[src/rtl/mips_tlb_pkg.sv]
// Shared definitions for the TLB refill path: PTE layout, TLB geometry,
// unmapped-segment bounds, fault cause codes and walker FSM encoding.
package mips_tlb_pkg;

    localparam int PTE_PFN_HI = 31;
    localparam int PTE_PFN_LO = 12;
    localparam int PTE_D      = 10;
    localparam int PTE_V      = 9;

    localparam int TLB_DEPTH  = 32;
    localparam int TLB_IDX_W  = 5;

    localparam logic [31:0] KSEG0_BASE = 32'h8000_0000;
    localparam logic [31:0] KSEG1_LAST = 32'hBFFF_FFFF;

    typedef enum logic [1:0] {
        CAUSE_NONE     = 2'd0,
        CAUSE_INVALID  = 2'd1,
        CAUSE_TIMEOUT  = 2'd2,
        CAUSE_UNMAPPED = 2'd3
    } fault_cause_e;

    typedef enum logic [2:0] {
        ST_IDLE  = 3'd0,
        ST_FETCH = 3'd1,
        ST_WRITE = 3'd2,
        ST_DONE  = 3'd3,
        ST_FAULT = 3'd4
    } walk_state_e;

endpackage

[src/rtl/tlb_victim_ptr.sv]
// Round-robin TLB victim selector; wraps from the last slot back to the
// first non-wired slot so wired entries are never replaced.
module tlb_victim_ptr
    import mips_tlb_pkg::*;
#(
    parameter int WIRED = 4
) (
    input  logic                 clk,
    input  logic                 rst,
    input  logic                 advance,
    output logic [TLB_IDX_W-1:0] ptr
);

    localparam logic [TLB_IDX_W-1:0] FLOOR    = TLB_IDX_W'(WIRED);
    localparam logic [TLB_IDX_W-1:0] LAST_IDX = TLB_IDX_W'(TLB_DEPTH - 1);

    // Victim pointer register; with WIRED at the last slot it stays there.
    always_ff @(posedge clk or posedge rst) begin
        if (rst) begin
            ptr <= FLOOR;
        end else if (advance) begin
            ptr <= (ptr == LAST_IDX) ? FLOOR : ptr + TLB_IDX_W'(1);
        end else begin
            ptr <= ptr;
        end
    end

endmodule

[src/rtl/tlb_refill_walker.sv]
// Hardware TLB refill engine: fetches the PTE for a missed virtual page and
// writes it into a round-robin victim slot, or reports a fault.
module tlb_refill_walker
    import mips_tlb_pkg::*;
#(
    parameter int          WIRED          = 4,
    parameter int          TIMEOUT_CYCLES = 64,
    parameter logic [31:0] KSEG_LO        = KSEG0_BASE,
    parameter logic [31:0] KSEG_HI        = KSEG1_LAST
) (
    input  logic        clk,
    input  logic        rst,
    input  logic        miss_valid,
    input  logic [31:0] miss_vaddr,
    output logic        miss_ready,
    input  logic [31:0] ptbase,
    input  logic        abort,
    output logic        mem_req,
    output logic [31:0] mem_addr,
    input  logic        mem_rvalid,
    input  logic [31:0] mem_rdata,
    output logic        tlb_write_enable,
    output logic [4:0]  tlb_write_index,
    output logic [31:0] tlb_write_tag,
    output logic [31:0] tlb_write_data,
    output logic        refill_done,
    output logic        refill_fault,
    output logic [1:0]  fault_cause,
    output logic        busy
);

    localparam int CNT_W = $clog2(TIMEOUT_CYCLES + 1);
    localparam logic [CNT_W-1:0] TMO_LAST = CNT_W'(TIMEOUT_CYCLES - 1);

    walk_state_e            state_r, next_s;
    fault_cause_e           cause_r, cause_next_s;
    logic [19:0]            vpn_r;
    logic [31:0]            ptbase_r;
    logic [31:0]            pte_r;
    logic [CNT_W-1:0]       tmo_cnt_r;
    logic [TLB_IDX_W-1:0]   victim_s;
    logic                   accept_s;
    logic                   capture_s;
    logic                   unmapped_s;
    logic                   tmo_hit_s;

    assign unmapped_s = (miss_vaddr >= KSEG_LO) && (miss_vaddr <= KSEG_HI);
    assign tmo_hit_s  = (tmo_cnt_r == TMO_LAST);

    tlb_victim_ptr #(.WIRED(WIRED)) u_victim (
        .clk     (clk),
        .rst     (rst),
        .advance (state_r == ST_WRITE),
        .ptr     (victim_s)
    );

    // Next-state selection; abort only short-circuits FETCH and FAULT.
    always_comb begin
        next_s       = state_r;
        cause_next_s = cause_r;
        accept_s     = 1'b0;
        capture_s    = 1'b0;
        case (state_r)
            ST_IDLE: begin
                if (miss_valid) begin
                    accept_s = 1'b1;
                    if (unmapped_s) begin
                        next_s       = ST_FAULT;
                        cause_next_s = CAUSE_UNMAPPED;
                    end else begin
                        next_s = ST_FETCH;
                    end
                end else begin
                    next_s = ST_IDLE;
                end
            end
            ST_FETCH: begin
                if (abort) begin
                    next_s = ST_IDLE;
                end else if (mem_rvalid) begin
                    capture_s = 1'b1;
                    if (mem_rdata[PTE_V]) begin
                        next_s = ST_WRITE;
                    end else begin
                        next_s       = ST_FAULT;
                        cause_next_s = CAUSE_INVALID;
                    end
                end else if (tmo_hit_s) begin
                    next_s       = ST_FAULT;
                    cause_next_s = CAUSE_TIMEOUT;
                end else begin
                    next_s = ST_FETCH;
                end
            end
            ST_WRITE: next_s = ST_DONE;
            ST_DONE:  next_s = ST_IDLE;
            ST_FAULT: next_s = ST_IDLE;
            default:  next_s = ST_IDLE;
        endcase
    end

    // State, request context and fault cause registers.
    always_ff @(posedge clk or posedge rst) begin
        if (rst) begin
            state_r  <= ST_IDLE;
            cause_r  <= CAUSE_NONE;
            vpn_r    <= 20'h0_0000;
            ptbase_r <= 32'h0000_0000;
            pte_r    <= 32'h0000_0000;
        end else begin
            state_r  <= next_s;
            cause_r  <= cause_next_s;
            vpn_r    <= accept_s  ? miss_vaddr[31:12] : vpn_r;
            ptbase_r <= accept_s  ? ptbase            : ptbase_r;
            pte_r    <= capture_s ? mem_rdata         : pte_r;
        end
    end

    // Timeout counter: cleared on accept, counts FETCH cycles with no response.
    always_ff @(posedge clk or posedge rst) begin
        if (rst) begin
            tmo_cnt_r <= '0;
        end else if (accept_s) begin
            tmo_cnt_r <= '0;
        end else if ((state_r == ST_FETCH) && !mem_rvalid) begin
            tmo_cnt_r <= tmo_cnt_r + CNT_W'(1);
        end else begin
            tmo_cnt_r <= tmo_cnt_r;
        end
    end

    assign miss_ready       = (state_r == ST_IDLE);
    assign busy             = (state_r != ST_IDLE);
    assign mem_req          = (state_r == ST_FETCH);
    assign mem_addr         = mem_req ? (ptbase_r + {10'b0, vpn_r, 2'b00}) : 32'h0000_0000;
    assign tlb_write_enable = (state_r == ST_WRITE);
    assign tlb_write_index  = tlb_write_enable ? victim_s : 5'd0;
    assign tlb_write_tag    = tlb_write_enable ? {vpn_r, 12'h000} : 32'h0000_0000;
    assign tlb_write_data   = tlb_write_enable ? pte_r : 32'h0000_0000;
    assign refill_done      = (state_r == ST_DONE);
    assign refill_fault     = (state_r == ST_FAULT) && !abort;
    assign fault_cause      = refill_fault ? cause_r : CAUSE_NONE;

endmodule

[config.mk]
export PLATFORM = ihp-sg13g2
export DESIGN_NAME = tlb_refill_walker
export DESIGN_NICKNAME = d
export VERILOG_FILES = /design/src/rtl/mips_tlb_pkg.sv /design/src/rtl/tlb_victim_ptr.sv /design/src/rtl/tlb_refill_walker.sv
export SDC_FILE = /design/constraint.sdc
export NUM_CORES = 1
export LEC_CHECK = 0
export BUFFER_PORTS_ARGS = -buffer_cell sg13g2_buf_2
export CAP_MARGIN = 5
export CELL_PAD_IN_SITES_DETAIL_PLACEMENT = 1
export CELL_PAD_IN_SITES_GLOBAL_PLACEMENT = 1
export CORE_MARGIN = 24
export CORE_UTILIZATION = 41
export CTS_BUF_LIST = sg13g2_buf_16
export DETAILED_ROUTE_END_ITERATION = 12
export PLACE_DENSITY = 0.86
export SYNTH_ARGS = -nofsm -noshare
export SYNTH_HDL_FRONTEND = slang
export SYNTH_SLANG_ARGS = --single-unit
[constraint.sdc]
create_clock -name clk -period 2.65 [get_ports clk]
set_input_delay 0.53 -clock clk [delete_from_list [all_inputs] [get_ports clk]]
set_output_delay 0.53 -clock clk [all_outputs]
set_load 0.005 [all_outputs]
[ihp-sg13g2_excerpts/config.mk]
# Excerpt of ihp-sg13g2/config.mk
# The design's config.mk overrides what is set with ?=.
export DONT_USE_CELLS += \
sg13g2_lgcp_1 \
sg13g2_sighold \
sg13g2_slgcp_1 \
sg13g2_dfrbp_2
export IO_PLACER_V ?= Metal2
export IO_PLACER_H ?= Metal3
export MIN_ROUTING_LAYER    ?= Metal2
export MAX_ROUTING_LAYER    ?= Metal5
[ihp-sg13g2_excerpts/tech.lef]
# Excerpt of ihp-sg13g2/lef/sg13g2_tech.lef
LAYER Metal2
  TYPE ROUTING ;
  DIRECTION VERTICAL ;
  PITCH 0.48 ;
  WIDTH 0.20 ;
END Metal2
LAYER Metal3
  TYPE ROUTING ;
  DIRECTION HORIZONTAL ;
  PITCH 0.42 ;
  WIDTH 0.20 ;
END Metal3
LAYER Metal4
  TYPE ROUTING ;
  DIRECTION VERTICAL ;
  PITCH 0.48 ;
  WIDTH 0.20 ;
END Metal4
LAYER Metal5
  TYPE ROUTING ;
  DIRECTION HORIZONTAL ;
  PITCH 0.42 ;
  WIDTH 0.20 ;
END Metal5
# Excerpt of ihp-sg13g2/lef/sg13g2_stdcell.lef
SITE CoreSite
  CLASS CORE ;
  SIZE 0.48 BY 3.78 ;
END CoreSite
[ihp-sg13g2_excerpts/setRC.tcl]
# Excerpt of ihp-sg13g2/setRC.tcl
# kohm/um and pF/um, for estimates until the routed wires are extracted.
set_layer_rc -layer Metal2 -resistance 2.53519E-03 -capacitance 1.69121E-04
set_layer_rc -layer Metal3 -resistance 1.54329E-03 -capacitance 1.82832E-04
set_layer_rc -layer Metal4 -resistance 6.31424E-04 -capacitance 1.66454E-04
set_layer_rc -layer Metal5 -resistance 6.84051E-04 -capacitance 8.57431E-05
set_wire_rc -signal -resistance 2.07259E-03 -capacitance 1.73072E-04
set_wire_rc -clock -resistance 2.48603E-03 -capacitance 1.44812E-04
[ihp-sg13g2_excerpts/cells.lib]
/* Parts of the Liberty data used for synthesis and timing (excerpt, values as in the source).
   Cells: for some kinds of gate, the type with the most instances after synthesis. It also covers
   part of the worst setup path after synthesis. Some of that path's arcs have their delay table,
   with only the index points near the path's slews and loads. Of an arc's conditions, only those
   that set its delay on the path are kept. Everything else is left out. */
/* ihp-sg13g2/lib/sg13g2_stdcell_typ_1p20V_25C.lib */
library (sg13g2_stdcell_typ_1p20V_25C) {
  delay_model : table_lookup;
  capacitive_load_unit (1,pf);
  leakage_power_unit : "1pW";
  time_unit : "1ns";
  voltage_unit : "1V";
  nom_temperature : 25;
  nom_voltage : 1.2;
  operating_conditions (sg13g2_stdcell_typ_1p20V_25C) {
    process : 1;
    temperature : 25;
    voltage : 1.2;
  }
  lu_table_template (TIMING_DELAY_7x7ds1) {
    variable_1 : input_net_transition;
    variable_2 : total_output_net_capacitance;
  }
  cell (sg13g2_a21o_1) {
    area : 12.7008;
    pin (X) {
      direction : "output";
      function : "((A1*A2)+B1)";
      timing () {
        related_pin : "A2";
        timing_sense : positive_unate;
        timing_type : combinational;
        when : "!B1";
        cell_fall (TIMING_DELAY_7x7ds1) {
          index_1 ("0.0186, 0.0966, 0.174");
          index_2 ("0.001, 0.0234");
          values ( \
            "0.100553, 0.165033", \
            "0.131804, 0.196942", \
            "0.153553, 0.220067" \
          );
        }
      }
    }
    pin (A1) {
      direction : "input";
      capacitance : 0.00271758;
    }
    pin (A2) {
      direction : "input";
      capacitance : 0.00280734;
    }
    pin (B1) {
      direction : "input";
      capacitance : 0.00263163;
    }
  }
  cell (sg13g2_a221oi_1) {
    area : 14.5152;
    pin (Y) {
      direction : "output";
      function : "!((A1*A2)+(B1*B2)+C1)";
      timing () {
        related_pin : "A1";
        timing_sense : negative_unate;
        timing_type : combinational;
        when : "(A2 * B1 * !B2 * !C1)";
        cell_rise (TIMING_DELAY_7x7ds1) {
          index_1 ("0.0186, 0.0966");
          index_2 ("0.001, 0.0234");
          values ( \
            "0.10679, 0.30735", \
            "0.135137, 0.3378" \
          );
        }
      }
    }
    pin (A1) {
      direction : "input";
      capacitance : 0.00296655;
    }
    pin (A2) {
      direction : "input";
      capacitance : 0.00300247;
    }
    pin (B1) {
      direction : "input";
      capacitance : 0.00292453;
    }
    pin (B2) {
      direction : "input";
      capacitance : 0.00302059;
    }
    pin (C1) {
      direction : "input";
      capacitance : 0.0028559;
    }
  }
  cell (sg13g2_and2_1) {
    area : 9.072;
    cell_leakage_power : 137.61;
    pin (X) {
      direction : "output";
      function : "(A*B)";
    }
    pin (A) {
      direction : "input";
      capacitance : 0.00254256;
    }
    pin (B) {
      direction : "input";
      capacitance : 0.00253612;
    }
  }
  cell (sg13g2_buf_1) {
    area : 7.2576;
    cell_leakage_power : 110.317;
    pin (X) {
      direction : "output";
      function : "A";
    }
    pin (A) {
      direction : "input";
      capacitance : 0.00226339;
    }
  }
  cell (sg13g2_buf_4) {
    area : 14.5152;
    pin (X) {
      direction : "output";
      function : "A";
      timing () {
        related_pin : "A";
        timing_sense : positive_unate;
        timing_type : combinational;
        cell_fall (TIMING_DELAY_7x7ds1) {
          index_1 ("0.0186, 0.0966");
          index_2 ("0.001, 0.0936");
          values ( \
            "0.0624446, 0.126646", \
            "0.0998451, 0.165055" \
          );
        }
      }
    }
    pin (A) {
      direction : "input";
      capacitance : 0.00370215;
    }
  }
  cell (sg13g2_dfrbpq_1) {
    area : 48.9888;
    cell_leakage_power : 510.516;
    pin (Q) {
      direction : "output";
      function : "IQ";
      timing () {
        related_pin : "CLK";
        timing_sense : non_unate;
        timing_type : rising_edge;
        cell_rise (TIMING_DELAY_7x7ds1) {
          index_1 ("0.0186, 0.0966, 0.174");
          index_2 ("0.001, 0.0234");
          values ( \
            "0.156312, 0.221556", \
            "0.193883, 0.259702", \
            "0.219552, 0.28525" \
          );
        }
      }
    }
    pin (CLK) {
      direction : "input";
      capacitance : 0.00276968;
    }
    pin (D) {
      direction : "input";
      capacitance : 0.00141962;
    }
    pin (RESET_B) {
      direction : "input";
      capacitance : 0.00508666;
    }
    ff (IQ,IQN) {
      clear : "RESET_B'";
      clocked_on : "CLK";
      next_state : "D";
    }
  }
  cell (sg13g2_mux2_1) {
    area : 18.144;
    cell_leakage_power : 246.339;
    pin (X) {
      direction : "output";
      function : "(!S*A0)+(S*A1)";
    }
    pin (A0) {
      direction : "input";
      capacitance : 0.00278055;
    }
    pin (A1) {
      direction : "input";
      capacitance : 0.00288461;
    }
    pin (S) {
      direction : "input";
      capacitance : 0.00505031;
    }
  }
  cell (sg13g2_nand2_2) {
    area : 10.8864;
    pin (Y) {
      direction : "output";
      function : "!(A*B)";
      timing () {
        related_pin : "A";
        timing_sense : negative_unate;
        timing_type : combinational;
        cell_fall (TIMING_DELAY_7x7ds1) {
          index_1 ("0.0186, 0.0966, 0.174");
          index_2 ("0.001, 0.0468");
          values ( \
            "0.027759, 0.128487", \
            "0.0486642, 0.169885", \
            "0.0604594, 0.205843" \
          );
        }
      }
    }
    pin (A) {
      direction : "input";
      capacitance : 0.00559162;
    }
    pin (B) {
      direction : "input";
      capacitance : 0.00571313;
    }
  }
  cell (sg13g2_nor2_1) {
    area : 7.2576;
    cell_leakage_power : 82.9235;
    pin (Y) {
      direction : "output";
      function : "!(A+B)";
    }
    pin (A) {
      direction : "input";
      capacitance : 0.00304068;
    }
    pin (B) {
      direction : "input";
      capacitance : 0.00291906;
    }
  }
  cell (sg13g2_o21ai_1) {
    area : 9.072;
    pin (Y) {
      direction : "output";
      function : "!((A1+A2)*B1)";
      timing () {
        related_pin : "A2";
        timing_sense : negative_unate;
        timing_type : combinational;
        cell_rise (TIMING_DELAY_7x7ds1) {
          index_1 ("0.0186, 0.0966");
          index_2 ("0.001, 0.0234");
          values ( \
            "0.0584838, 0.216364", \
            "0.0878974, 0.251992" \
          );
        }
      }
    }
    pin (A1) {
      direction : "input";
      capacitance : 0.00337155;
    }
    pin (A2) {
      direction : "input";
      capacitance : 0.0033406;
    }
    pin (B1) {
      direction : "input";
      capacitance : 0.00320963;
    }
  }
  cell (sg13g2_or3_1) {
    area : 12.7008;
    pin (X) {
      direction : "output";
      function : "(A+B+C)";
      timing () {
        related_pin : "C";
        timing_sense : positive_unate;
        timing_type : combinational;
        cell_fall (TIMING_DELAY_7x7ds1) {
          index_1 ("0.0186, 0.0966");
          index_2 ("0.001, 0.0234, 0.039");
          values ( \
            "0.11264, 0.18736, 0.225768", \
            "0.141305, 0.216676, 0.254781" \
          );
        }
      }
    }
    pin (A) {
      direction : "input";
      capacitance : 0.00259423;
    }
    pin (B) {
      direction : "input";
      capacitance : 0.00252763;
    }
    pin (C) {
      direction : "input";
      capacitance : 0.00240308;
    }
  }
}
Word level (Yosys, flattened, before mapping)
Index checks and enable logic that the tools add are counted.
{ "totals": {"regBits": 101, "in_bits": 101, "wordCells": 60} }
{ "classes": {"n_eq_ne": 11, "n_lt_le_gt_ge": 2, "reduce_logical": 10, "muxes": 27, "add_sub_neg": 3} }
{ "op_table": {"columns": ["op", "n"], "rows": [
  ["32-bit two-way mux", 3],
  ["32-bit by 22-bit adder with 32-bit output", 1],
  ["32-bit >= comparator (second input constant)", 1],
  ["32-bit less-or-equal comparator (second input constant)", 1],
  ["3-bit two-way mux", 6],
  ["2-bit two-way mux", 7],
  ["7-bit two-way mux", 2],
  ["5-bit two-way mux", 2],
  ["3-bit one-hot mux with 3 select lines", 1],
  ["7-bit by 1-bit adder with 7-bit output (second input constant)", 1],
  ["7-bit by 6-bit == test with 1-bit output (second input constant)", 1],
  ["3-bit by 2-bit == test with 1-bit output (second input constant)", 2],
  ["6-bit AND reduction", 1],
  ["5-bit by 1-bit adder with 5-bit output (second input constant)", 1],
  ["5-bit == test (second input constant)", 1],
  ["1-bit two-way mux", 5],
  ["2-bit != test (second input constant)", 2],
  ["2-bit one-hot mux with 2 select lines", 1],
  ["2-bit nonzero test", 2],
  ["3-bit by 1-bit == test with 1-bit output (second input constant)", 1],
  ["3-bit == test (second input constant)", 1],
  ["1-bit logical AND", 3],
  ["3-bit zero test", 1],
  ["3-bit by 1-bit != test with 1-bit output (second input constant)", 1],
  ["other kinds (4)", 5]
]} }

Depth between registers and ports, before layout
{ "depth": {"word_depth": 5, "ltp_mapped": 11, "mapped_depth_nobuf": 8} }

By module
A second synthesis with hierarchy kept.
{ "unflattened": {"cells_unflattened": 684, "area_unflattened_um2": 11000.5} }
{ "modules_own_cells": {"columns": ["module", "instances", "seq_area_each_um2", "cells_each", "area_per_inst_um2"], "rows": [
  ["tlb_refill_walker", 1, 4702.9, 666, 10612.2],
  ["tlb_victim_ptr", 1, 244.9, 18, 388.3]
]} }

Least setup slack after synthesis
Ideal clock, no wire load.
{ "synth_path": {"path_type": "register to output", "startpoint": "register vpn_r[0]", "endpoint": "output mem_addr[29]", "stages_incl_launch_ff": 11, "arrival_ns": 1.395, "slack_ns": 0.725, "path_cell_list": "dfrbpq_1 -> nand2_2 -> o21ai_1 -> a22oi_1 -> buf_4 -> a21o_1 -> a221oi_1 -> o21ai_1 -> buf_4 -> or3_1 -> a21oi_1"} }
{ "synth_via": {"elab_chain_len": 2} }
{ "synth_lines": {"columns": ["item", "line_no", "source"], "rows": [
  ["start: declaration", "tlb_refill_walker.sv:37", "logic [19:0] vpn_r;"],
  ["start signal: assignment", "tlb_refill_walker.sv:113", "vpn_r <= accept_s ? miss_vaddr[31:12] : vpn_r;"],
  ["32-bit by 22-bit adder with 32-bit output", "tlb_refill_walker.sv:135", "assign mem_addr = mem_req ? (ptbase_r + {10'b0, vpn_r, 2'b00}) : 32'h0000_0000;"],
  ["32-bit two-way mux", "tlb_refill_walker.sv:135", null],
  ["end: declaration", "tlb_refill_walker.sv:19", "output logic [31:0] mem_addr,"]
]} }
Every way passes these cells.

Worst setup path after layout
{ "layout_path": {"startpoint": "register ptbase_r[12]", "endpoint": "output mem_addr[27]"} }
{ "layout_via": {"elab_chain_len": 2} }
{ "layout_lines": {"columns": ["item", "line_no", "source"], "rows": [
  ["start: declaration", "tlb_refill_walker.sv:38", "logic [31:0] ptbase_r;"],
  ["start signal: assignment", "tlb_refill_walker.sv:114", "ptbase_r <= accept_s ? ptbase : ptbase_r;"],
  ["32-bit by 22-bit adder with 32-bit output", "tlb_refill_walker.sv:135", null],
  ["32-bit two-way mux", "tlb_refill_walker.sv:135", null]
]} }
Every way passes these cells.

The excerpt's cells in the synthesized netlist
{ "synth_cell_usage": {"columns": ["cell_type", "n", "area_um2"], "rows": [
  ["dfrbpq_1", 101, 4947.9],
  ["mux2_1", 79, 1433.4],
  ["and2_1", 74, 671.3],
  ["nor2_1", 64, 464.5],
  ["buf_1", 49, 355.6],
  ["o21ai_1", 48, 435.5],
  ["buf_4", 7, 101.6],
  ["or3_1", 7, 88.9],
  ["a221oi_1", 6, 87.1],
  ["a21o_1", 4, 50.8],
  ["nand2_2", 1, 10.9],
  ["other types (19)", 193, 1919.4],
  ["total", 633, 10566.8]
]} }

Cell delays on the worst setup path before layout
Ideal clock, no wire load.
{ "synth_path_start": {"path_type": "register to output", "launch_clock_arrival_ns": 0.0000} }
{ "synth_path_arcs": {"columns": ["cell_type", "arc", "edges", "input_slew_ns", "load_cap_pF", "cell_delay_ns", "out_arrival_ns"], "rows": [
  ["dfrbpq_1", "CLK->Q", "rise->rise", 0.0000, 0.0168, 0.1933, 0.1933],
  ["nand2_2", "A->Y", "rise->fall", 0.0778, 0.0087, 0.0633, 0.2566],
  ["o21ai_1", "A2->Y", "fall->rise", 0.0485, 0.0181, 0.1923, 0.4489],
  ["a22oi_1", "B1->Y", "rise->fall", 0.2125, 0.0036, 0.1006, 0.5494],
  ["buf_4", "A->X", "fall->fall", 0.0726, 0.0175, 0.0999, 0.6493],
  ["a21o_1", "A2->X", "fall->fall", 0.0301, 0.0060, 0.1197, 0.7690],
  ["a221oi_1", "A1->Y", "fall->rise", 0.0370, 0.0065, 0.1626, 0.9316],
  ["o21ai_1", "A1->Y", "rise->fall", 0.1506, 0.0105, 0.1324, 1.0640],
  ["buf_4", "A->X", "fall->fall", 0.0926, 0.0309, 0.1190, 1.1829],
  ["or3_1", "C->X", "fall->fall", 0.0402, 0.0030, 0.1273, 1.3102],
  ["a21oi_1", "A2->Y", "fall->rise", 0.0345, 0.0050, 0.0844, 1.3946]
]} }
{ "synth_path_end": {"arrival_ns": 1.3946, "required_ns": 2.1200, "slack_ns": 0.7254} }

==> flow_summary.yaml <==
final_layout:
  layout-area-overhead-vs-synth_pct: 24.2
  post_route_cells_drive_above_1_share_pct: 24.4
  diodes: 0
  num-fill-cells: 1690
  flip_flop_and_latch_area_sq_um: 4950
  area_of_the_multi_input_gates_sq_um: 5050
  final_nets: 949
global_route:
  overflow_left_after_global_routing: 0
  via_count_of_the_first_global_routing_pass: 5544
  grt_util_all_layers_pct: 8.49
  grt_first_pass_wirelength_microns: 40900
  initial_antenna_violation_count: 0
  grt_start_max_net_pins: 17
die:
  design.die.area_sq_um: 43500
  area_of_the_core_region_sq_um: 24800
  dieHeight_microns: 209
  num_rows: 41
  io_pins: 210
  n_tap_cell: 0
  die_w_microns: 209
  initial_core_util_pct: 42.5
clock_network:
  clock-sinks: 101
  worstSkewPairLatency_ps: 220
  cts_hold_buf: 0
  worst_setup_hold_path_clk_slew_ps: 30
  clk_path_buf_depth: 2
  cts-buffers-inserted: 17
  ctsRootBufferMaster: "buf_16"
  cts.htree.levels: 4
  cts_tree: "built"
power:
  peakVddDrop_uv: 7660
  p_sw_uw: 2410
  intPower_uw: 5360
  pwr_density_cell_nw_per_um2: 592
  cellLeakagePower_uw: 0.735
  share_seq_of_total_power_pct: 45.0
  pwr-share-clk_pct: 18.1
  part_of_the_power_in_combinational_logic_pct: 36.9
  swShare_pct: 31.0
critical_path:
  arrival_ps: 1930
  worstPathRequired_ps: 2120
  crit_type: "register to output pin"
  critical_path.startpoint_type: "register"
  path_max_fanout: 8
  critPathCaptureType: "output pin"
route:
  vias: 5037
  totalWireLength_microns: 27400
  wirelength_per_cell_microns: 32.0
  antenna_left: 0
  drt_iter0_drc: 251
  count_of_unresolved_drc_violations_after_routing: 0
  detail_route.vias_per_cell: 5.88
  drt_first_pass_iters: 4
yosys:
  syn-instance-count: 633
  synth.top_cell.area_share_pct: 46.8
  synthesis.area_per_instance_sq_um: 16.7
  part_of_the_yosys_area_used_for_sequential_elements_pct: 46.8
  synth.cell_area_sq_um: 10600
  synthDistinctLibCells: 30
  synth_warnings: 1
  netlist_top_cells_area: "dfrbpq_1 47%, mux2_1 14%, and2_1 6.4%, nor2_1 4.4%, o21ai_1 4.1%"
  synth_area_leader_cell: "dfrbpq_1"
  synth-seq-cells: 101
min_path:
  hp-class: "register to register"
timing:
  clock.fmax_ghz: 0.406
  unrepaired_setup_endpoints_after_global_routing: "no"
  final.min_clock_period_ps: 2460
  setup-violations-final: 0
  fanout_violations: 1
  transition_time_of_the_tightest_slew_check_pin_ps: 385
  report.final.slew_viol_count: 0
  skew_ps: 3.12
  timing.slew.headroom_pct: 84.7
  final.period_utilization_pct: 92.9
  worst_hold_slack_ps: 281
  setup_tns_ps: 0
  hold_viol_final: 0
run:
  max_cap_violations: 0
run_status:
  outcome: "finished, violations left"
  failed_checks: "max-fanout violations"
placement:
  place.detailed.hpwl_microns: 22800
  gp_congestion: 0.585
  io_buffer_count: 185
## path summary, 6_finish.rpt
path	from	end	slack [ps]	cells past startpoint
min in group asynchronous	rst	pte_r[21]	670	2
worst min register to register	u_victim.ptr[0]	u_victim.ptr[0]	280	1
worst max-delay path	ptbase_r[12]	mem_addr[27]	190	10
worst max register to register	state_r[2]	pte_r[2]	660	9
max in group asynchronous	rst	vpn_r[14]	1300	5
worst min-delay path	u_victim.ptr[0]	u_victim.ptr[0]	280	1
## cells by family (layout without fill, tap and decap cells)
logic type / Yosys count / in the layout / share of synthesized area [%]
simple gates: 246 / 246 / 20.0
other cells: 1 / 12 / 0.0687
compound gates: 87 / 87 / 8.03
buf+inv: 75 / 288 / 5.44
flops: 101 / 101 / 46.8
mux: 79 / 79 / 13.6
xor+xnor: 44 / 44 / 6.04
## worst max-delay path, stage by stage, from the launching register on
cell,delay (ps)
dfrbpq_1,260
xnor2_1,150
nor4_2,180
nand3_1,140
a21o_1,140
a221oi_1,190
o21ai_1,140
buf_1,160
or3_1,160
a21oi_1,100
buf_2,100
## registers in the layout, indices dropped and copies added, names as in the netlist
| register | flops |
|---|---|
| vpn_r | 20 |
| u_victim.ptr | 5 |
| cause_r | 2 |
| tmo_cnt_r | 7 |
| ptbase_r | 32 |
| state_r | 3 |
| pte_r | 32 |
## power by group through the flow
| stage | Combinational (uW) | Clock [uW] | Sequential (uW) |
|---|---|---|---|
| 3_3_place_gp | 2710 | 0 | 3460 |
| 6_report | 2870 | 1410 | 3500 |
| 2_1_floorplan | 2150 | 0 | 3260 |
| 4_1_cts | 2860 | 1430 | 3500 |
| 3_5_place_dp | 2830 | 0 | 3510 |
| 5_1_grt | 3180 | 1480 | 3580 |
## cell usage in the layout, fill, tap and decap left out, types with 3 or more instances in the layout
cell      count
buf_2       188
dfrbpq_1    101
mux2_1       79
and2_1       74
nor2_1       64
buf_1        57
o21ai_1      48
nand2_1      44
inv_1        26
xnor2_1      26
a21oi_1      22
xor2_1       18
buf_16       17
nand3_1      16
tielo        12
or2_1         9
nor3_1        8
a22oi_1       7
or3_1         7
a221oi_1      6
nand2b_1      5
nor2b_1       4
a21o_1        4
nor4_1        3
## cells in the mapped netlist, drive strengths merged
library cell	number
dfrbpq	101
mux2	79
and2	74
nor2	64
buf	60
o21ai	48
nand2	45
xnor2	26
a21oi	22
xor2	18
nand3	16
inv	15
nor3	9
or2	9
a22oi	7
or3	7
a221oi	6
nand2b	5
nor4	5
a21o	4
nor2b	4
and4	2
nand3b	2
nand4	2
or4	2
tielo	1
## layer usage
layer   global-route usage [%]  wire length [microns]  vias to the layer above
Metal1                       -                      -                     2610
Metal2                    20.9                  14500                     2353
Metal3                    13.8                  12600                       72
Metal4                  0.0410                    364                        2
Metal5                       0                      5                        -
## metrics by stage
stage / utilization [%] / cells / setup WS (ps) / total power, uW / cell area [sq um]
5_1_grt: 52.8 / 857 / 12.8 / 8250 / 13100
6_report: 52.8 / 857 / 189 / 7770 / 13100
4_1_cts: 52.7 / 854 / 96.8 / 7790 / 13100
3_3_place_gp: 49.3 / 825 / 276 / 6180 / 12200
2_1_floorplan: - / 644 / 174 / 5410 / 10600
3_5_place_dp: 49.3 / 825 / 240 / 6340 / 12200
## cell type report
type	count	area share, %
multi-input cells	456	38.5
inverters	15	0.622
clock buffers	17	5.88
flip-flops and latches	101	37.7
repair buffers	245	16.2
clock inverters	11	0.456
tie cells	12	0.664
## timing repair
action	CTS	global route
endpoints found under the setup margin	2	9
resized for setup	0	2
pin swaps	1	4
setup buffers	1	3
Power figures use the tool's default switching activity.
